<file path="config.mk">
export PLATFORM = ihp-sg13g2
export DESIGN_NAME = vga_fb_arbiter
export DESIGN_NICKNAME = d
export VERILOG_FILES = /design/src/rtl/vga_fb_arbiter.sv
export SDC_FILE = /design/constraint.sdc
export NUM_CORES = 1
export LEC_CHECK = 0
export BUFFER_PORTS_ARGS = -buffer_cell sg13g2_buf_2
export CAP_MARGIN = 25
export CORE_ASPECT_RATIO = 1.2
export CORE_MARGIN = 35
export CORE_UTILIZATION = 40
export DETAILED_ROUTE_END_ITERATION = 12
export PLACE_DENSITY = 0.69
export RECOVER_POWER = 50
export REMOVE_ABC_BUFFERS = 1
export SYNTH_ARGS = -nofsm -noshare
export SYNTH_HDL_FRONTEND = slang
export SYNTH_SLANG_ARGS = --single-unit
</file>
<file path="constraint.sdc">
create_clock -name clk -period 1.85 [get_ports clk]
set_input_delay 0.555 -clock clk [delete_from_list [all_inputs] [get_ports clk]]
set_output_delay 0.555 -clock clk [all_outputs]
set_load 0.005 [all_outputs]
</file>
<file path="src/rtl/vga_fb_arbiter.sv">
// vga_fb_arbiter
//   Shares one frame-buffer memory port between a display line prefetcher
//   (reads H_PIX words of one line into a ping-pong line buffer) and a pixel
//   writer. A pending line request always wins over the writer.
//
// Ports
//   clk, rstn          : clock (rising edge), asynchronous active-low reset
//   line_req/line_idx  : one-cycle pulse asking for line line_idx
//   line_done          : one-cycle pulse after the last word of a line landed
//   wr_req/addr/data   : writer request, held until wr_ack
//   wr_ack             : combinational, write command accepted this cycle
//   mem_cmd_*          : memory command channel
//   mem_rd_valid/data  : in-order read returns, latency >= 1
//   lb_we/bank/addr/wdata : line-buffer write port (bank = ping-pong half)
//   busy, err          : FSM not idle, sticky dropped-line flag
//   fsm_state          : current FSM state, for observation
//
// Handshake: a memory command transfers on a rising edge where
// mem_cmd_valid && mem_cmd_ready; once valid is raised the command
// (we, addr, wdata) is held unchanged until that edge.
module vga_fb_arbiter #(
  parameter int H_PIX   = 640,
  parameter int V_LINES = 480,
  parameter int AW      = 19,
  parameter int DW      = 24
) (
  input  logic          clk,
  input  logic          rstn,
  input  logic          line_req,
  input  logic [11:0]   line_idx,
  output logic          line_done,
  input  logic          wr_req,
  input  logic [AW-1:0] wr_addr,
  input  logic [DW-1:0] wr_data,
  output logic          wr_ack,
  output logic          mem_cmd_valid,
  input  logic          mem_cmd_ready,
  output logic          mem_cmd_we,
  output logic [AW-1:0] mem_cmd_addr,
  output logic [DW-1:0] mem_cmd_wdata,
  input  logic          mem_rd_valid,
  input  logic [DW-1:0] mem_rd_data,
  output logic          lb_we,
  output logic          lb_bank,
  output logic [10:0]   lb_addr,
  output logic [DW-1:0] lb_wdata,
  output logic          busy,
  output logic          err,
  output logic [1:0]    fsm_state
);

  typedef enum logic [1:0] {
    IDLE     = 2'd0,
    RD_ISSUE = 2'd1,
    RD_DRAIN = 2'd2,
    WR       = 2'd3
  } state_t;

  localparam logic [10:0] LAST_WORD = 11'(H_PIX - 1);

  state_t        state, state_next;
  logic          pending;
  logic [11:0]   pend_idx;
  logic          bank;
  logic [10:0]   issue_cnt;
  logic [10:0]   ret_cnt;
  logic [AW-1:0] rd_addr;

  logic          reading;
  logic          idx_ok;
  logic          line_accept;
  logic          start_line;
  logic [11:0]   start_idx;
  logic [AW-1:0] base_addr;
  logic          cmd_fire;
  logic          rd_fire;
  logic          last_ret;

  assign reading     = (state == RD_ISSUE) || (state == RD_DRAIN);
  assign idx_ok      = 32'(line_idx) < 32'(V_LINES);
  // Only one request can be outstanding: accepted in IDLE or WR when
  // nothing is pending; everything else is dropped and flagged.
  assign line_accept = line_req && idx_ok && !pending &&
                       ((state == IDLE) || (state == WR));
  // A request arriving in IDLE starts the fetch straight away, without
  // waiting a cycle in the pending flag.
  assign start_line  = (state == IDLE) && (pending || line_accept);
  assign start_idx   = pending ? pend_idx : line_idx;
  assign base_addr   = AW'(start_idx) * AW'(H_PIX);
  assign cmd_fire    = mem_cmd_valid && mem_cmd_ready;
  assign rd_fire     = reading && mem_rd_valid;
  assign last_ret    = rd_fire && (ret_cnt == LAST_WORD);

  // State register
  always_ff @(posedge clk or negedge rstn) begin
    if (!rstn) begin
      state <= IDLE;
    end else begin
      state <= state_next;
    end
  end

  // Next state
  always_comb begin
    state_next = state;
    case (state)
      IDLE: begin
        if (start_line) begin
          state_next = RD_ISSUE;
        end else if (wr_req) begin
          state_next = WR;
        end
      end
      RD_ISSUE: begin
        if (last_ret) begin
          state_next = IDLE;
        end else if (cmd_fire && (issue_cnt == LAST_WORD)) begin
          state_next = RD_DRAIN;
        end
      end
      RD_DRAIN: begin
        if (last_ret) begin
          state_next = IDLE;
        end
      end
      WR: begin
        if (mem_cmd_ready) begin
          state_next = IDLE;
        end
      end
      default: state_next = IDLE;
    endcase
  end

  // Memory command outputs; wdata stays zero for reads.
  always_comb begin
    mem_cmd_valid = 1'b0;
    mem_cmd_we    = 1'b0;
    mem_cmd_addr  = '0;
    mem_cmd_wdata = '0;
    wr_ack        = 1'b0;
    case (state)
      RD_ISSUE: begin
        mem_cmd_valid = 1'b1;
        mem_cmd_addr  = rd_addr;
      end
      WR: begin
        mem_cmd_valid = 1'b1;
        mem_cmd_we    = 1'b1;
        mem_cmd_addr  = wr_addr;
        mem_cmd_wdata = wr_data;
        wr_ack        = mem_cmd_ready;
      end
      default: ;
    endcase
  end

  // Returns are written through to the line buffer in the same cycle.
  assign lb_we     = rd_fire;
  assign lb_bank   = bank;
  assign lb_addr   = ret_cnt;
  assign lb_wdata  = rd_fire ? mem_rd_data : '0;
  assign busy      = (state != IDLE);
  assign fsm_state = state;

  // Datapath: request bookkeeping, counters, bank
  always_ff @(posedge clk or negedge rstn) begin
    if (!rstn) begin
      pending   <= 1'b0;
      pend_idx  <= '0;
      err       <= 1'b0;
      bank      <= 1'b0;
      issue_cnt <= '0;
      ret_cnt   <= '0;
      rd_addr   <= '0;
      line_done <= 1'b0;
    end else begin
      line_done <= last_ret;

      if (line_req && !line_accept) begin
        err <= 1'b1;
      end

      if (line_accept && (state == WR)) begin
        pending  <= 1'b1;
        pend_idx <= line_idx;
      end else if (start_line) begin
        pending <= 1'b0;
      end

      if (start_line) begin
        issue_cnt <= '0;
        ret_cnt   <= '0;
        rd_addr   <= base_addr;
      end else begin
        if ((state == RD_ISSUE) && cmd_fire) begin
          issue_cnt <= issue_cnt + 11'd1;
          rd_addr   <= rd_addr + AW'(1);
        end
        if (rd_fire) begin
          ret_cnt <= ret_cnt + 11'd1;
        end
      end

      if (last_ret) begin
        bank <= ~bank;
      end
    end
  end

endmodule

</file>
==> results.sh <==
export IMPL_status="finished, violations left"
export IMPL_violations="max-fanout violations"
export IMPL_ys_warnings_count=1
export IMPL_via_per_inst=5.60
export IMPL_grt_use_metal4_pct=0
export IMPL_finalHoldViolCount=0
export IMPL_dr_pass1_iters=5
export IMPL_crit_required_ps=1290
export IMPL_fin_crit_sh_pct=93.6
export IMPL_fin_nets=853
export IMPL_rows=39
export IMPL_nWellTaps=0
export IMPL_antenna_found_initial=0
export IMPL_swShare_pct=26.1
export IMPL_worst_slew_pin_slew_ps=265
export IMPL_startpoint_type="flip-flop"
export IMPL_postCtsHoldBufs=0
export IMPL_fp_dieW_um=196
export IMPL_ys_ff_latch=59
export IMPL_rr_startpoint="fsm_state[1]"
export IMPL_numCtsBuffers=17
export IMPL_post_route_util_pct=55.3
export IMPL_synth_ff_type="dfrbpq_1"
export IMPL_rsz0062_at_grt="no"
export IMPL_routabilityCongestion=0.639
export IMPL_p_leak_nw=582
export IMPL_r2r_end="fsm_state[1]"
export IMPL_clockBufferDepth=2
export IMPL_hpwl_um=18600
export IMPL_area_delta_synth_final_pct=34.8
export IMPL_switchingPower_mw=1.55
export IMPL_h_tree_depth=4
export IMPL_hold_ws_ps=275
export IMPL_avgSynthCellArea_sq_um=14.0
export IMPL_clock_sinks=59
export IMPL_intPower_mw=4.41
export IMPL_drt_wirelength_per_cell_um=28.5
export IMPL_place_area_sq_mm=0.00947
export IMPL_min_path_cells=1
export IMPL_grt_use_metal2_pct=17.5
export IMPL_synth_distinct_cells=31
export IMPL_worst_ir_drop_vdd_uv=13100
export IMPL_drv_fanout=1
export IMPL_path_max_fanout=8
export IMPL_die_y_um=221
export IMPL_power_frac_comb_pct=29.6
export IMPL_coreArea_sq_mm=0.0185
export IMPL_num_io_pins=173
export IMPL_min_to="lb_bank"
export IMPL_portBuffers=172
export IMPL_drv_slew=0
export IMPL_seq_area_frac_synth_pct=38.1
export IMPL_grt_use_metal3_pct=9.96
export IMPL_final_cell_mix="162 x buf_2, 79 x buf_1, 70 x nand2_1"
export IMPL_r2r_cells=9
export IMPL_clkTransAtPathRegs_ps=30
export IMPL_layout_commonest_cell="buf_2"
export IMPL_cap_viol_max_count=0
export IMPL_power_frac_seq_pct=40.6
export IMPL_routed_wl_um=22000
export IMPL_dieArea_sq_mm=0.0432
export IMPL_grt_util_all_layers_pct=6.66
export IMPL_grt_pass1_wl_um=31900
export IMPL_setup_violations=0
export IMPL_cts_tree="built"
export IMPL_cts_root_buf="buf_8"
export IMPL_drtIter0Drc=244
export IMPL_rrSetupSlack_ps=200
export IMPL_pwr_share_clk_pct=29.8
export IMPL_cp_arrival_ps=1180
export IMPL_drc=0
export IMPL_power_mw=5.96
export IMPL_grt_max_degree=17
export IMPL_grt_overflow_total=0
export IMPL_worst_hold_path_type="flip-flop to flip-flop"
export IMPL_clock_skew_ps=8.66
export IMPL_end_kind="output pin"
export IMPL_holdCritStartpoint="lb_bank"
export IMPL_vias=4315
export IMPL_layout_min_cycle_time_ps=1730
export IMPL_final_antenna_net_count=0
export IMPL_syn_area_sq_mm=0.00758
export IMPL_critical_path_class="flip-flop to output pin"
export IMPL_clk_latency_ps=290
export IMPL_start_util_pct=41.0
export IMPL_power_density_mw_per_mm2=583
export IMPL_drive_gt1_share_pct=25.0
export IMPL_diodes=0
export IMPL_slew_limit_headroom_pct=89.4
export IMPL_synthCells=541
export IMPL_fmax_mhz=577
export IMPL_grt_pass1_vias=4291
export IMPL_fin_area_sq_mm=0.0102
export IMPL_busiest_layer="Metal2"
## routing by layer
| layer | up-vias | wire [um] | share of wire (%) |
|---|---|---|---|
| Metal1 | 2308 | - | - |
| Metal2 | 1938 | 12500 | 57 |
| Metal3 | 69 | 9190 | 42 |
| Metal4 | 0 | 253 | 1.2 |
| Metal5 | - | 0 | 0 |
## power groups by stage
stage	combinational (mW)	clock (mW)	sequential, mW
detailed placement	1.74	0	2.44
global placement	1.70	0	2.42
floorplan	0.867	0	2.44
global route	1.96	1.86	2.46
finish	1.76	1.78	2.42
CTS	1.78	1.81	2.42
## per-stage QoR
| step | cells | setup WS [ps] | TNS, ps |
|---|---|---|---|
| finish | 771 | 118 | 0 |
| global placement | 748 | 24.2 | 0 |
| global route | 771 | 7.04 | 0 |
| CTS | 770 | 4.82 | 0 |
| detailed placement | 748 | 0.747 | 0 |
| floorplan | 498 | -140 | -734 |
## timing repair
action,in CTS,in global routing
setup buffers,0,1
resized for setup,8,7
endpoints found under the setup margin,43,49
## state kept, by name, summed over array words and instances, names as in the netlist
register / count
lb_bank: 1
issue_cnt: 11
line_done: 1
fsm_state: 2
pending: 1
err: 1
pend_idx: 12
lb_addr: 11
rd_addr: 19
## cell usage after synthesis (2+ instances only)
library cell	instances	area, sq um
nand2_1	70	508
and2_1	63	572
dfrbpq_1	59	2890
o21ai_1	45	408
nor2_1	40	290
a21oi_1	36	327
buf_1	35	254
nand2b_1	26	236
xnor2_1	25	363
xor2_1	24	348
nand3_1	23	209
mux2_1	21	381
nor2b_1	10	90.7
inv_1	9	49.0
a21o_1	8	102
a221oi_1	5	72.6
a22oi_1	5	54.2
buf_2	5	45.4
nand4_1	5	54.4
nor3_1	5	45.4
nor4_1	5	54.4
or2_1	4	36.3
and3_1	2	25.4
and4_1	2	29.0
buf_4	2	29.0
or4_1	2	29.0
## critical path, cell delays in order, from the launching register on
cell	delay, ps
dfrbpq_1	190
buf_4	120
buf_4	120
buf_4	110
buf_4	110
nand2b_1	70
a21oi_1	70
buf_2	90
## area by class of cell
| class | instances | area [sq um] |
|---|---|---|
| Inverter | 9 | 49.0 |
| Fill cell | 1058 | 8250 |
| Sequential cell | 59 | 2890 |
| Timing Repair Buffer | 251 | 2220 |
| Clock inverter | 5 | 27.2 |
| Multi-Input combinational cell | 430 | 4290 |
| Clock buffer | 17 | 749 |
## worst max path at each step
stage,startpoint,end,slack (ps),cells after the start
3_3_place_gp,line_idx[3],rd_addr[17],20,9
5_1_grt,fsm_state[1],mem_cmd_addr[2],7,7
6_report,fsm_state[1],mem_cmd_addr[2],120,7
3_5_place_dp,line_idx[6],fsm_state[1],0.7,9
4_1_cts,fsm_state[0],mem_cmd_wdata[17],5,6
2_1_floorplan,fsm_state[1],fsm_state[1],-140,8
## logic make-up (layout without fill, tap and decap cells)
group / Yosys count / in the layout / synth area share, %
compound gates: 100 / 100 / 12.9
xor+xnor: 49 / 49 / 9.38
flops: 59 / 59 / 38.1
simple gates: 260 / 260 / 29.3
mux: 21 / 21 / 5.03
buf+inv: 52 / 282 / 5.29
Power figures use the tool's default switching activity.
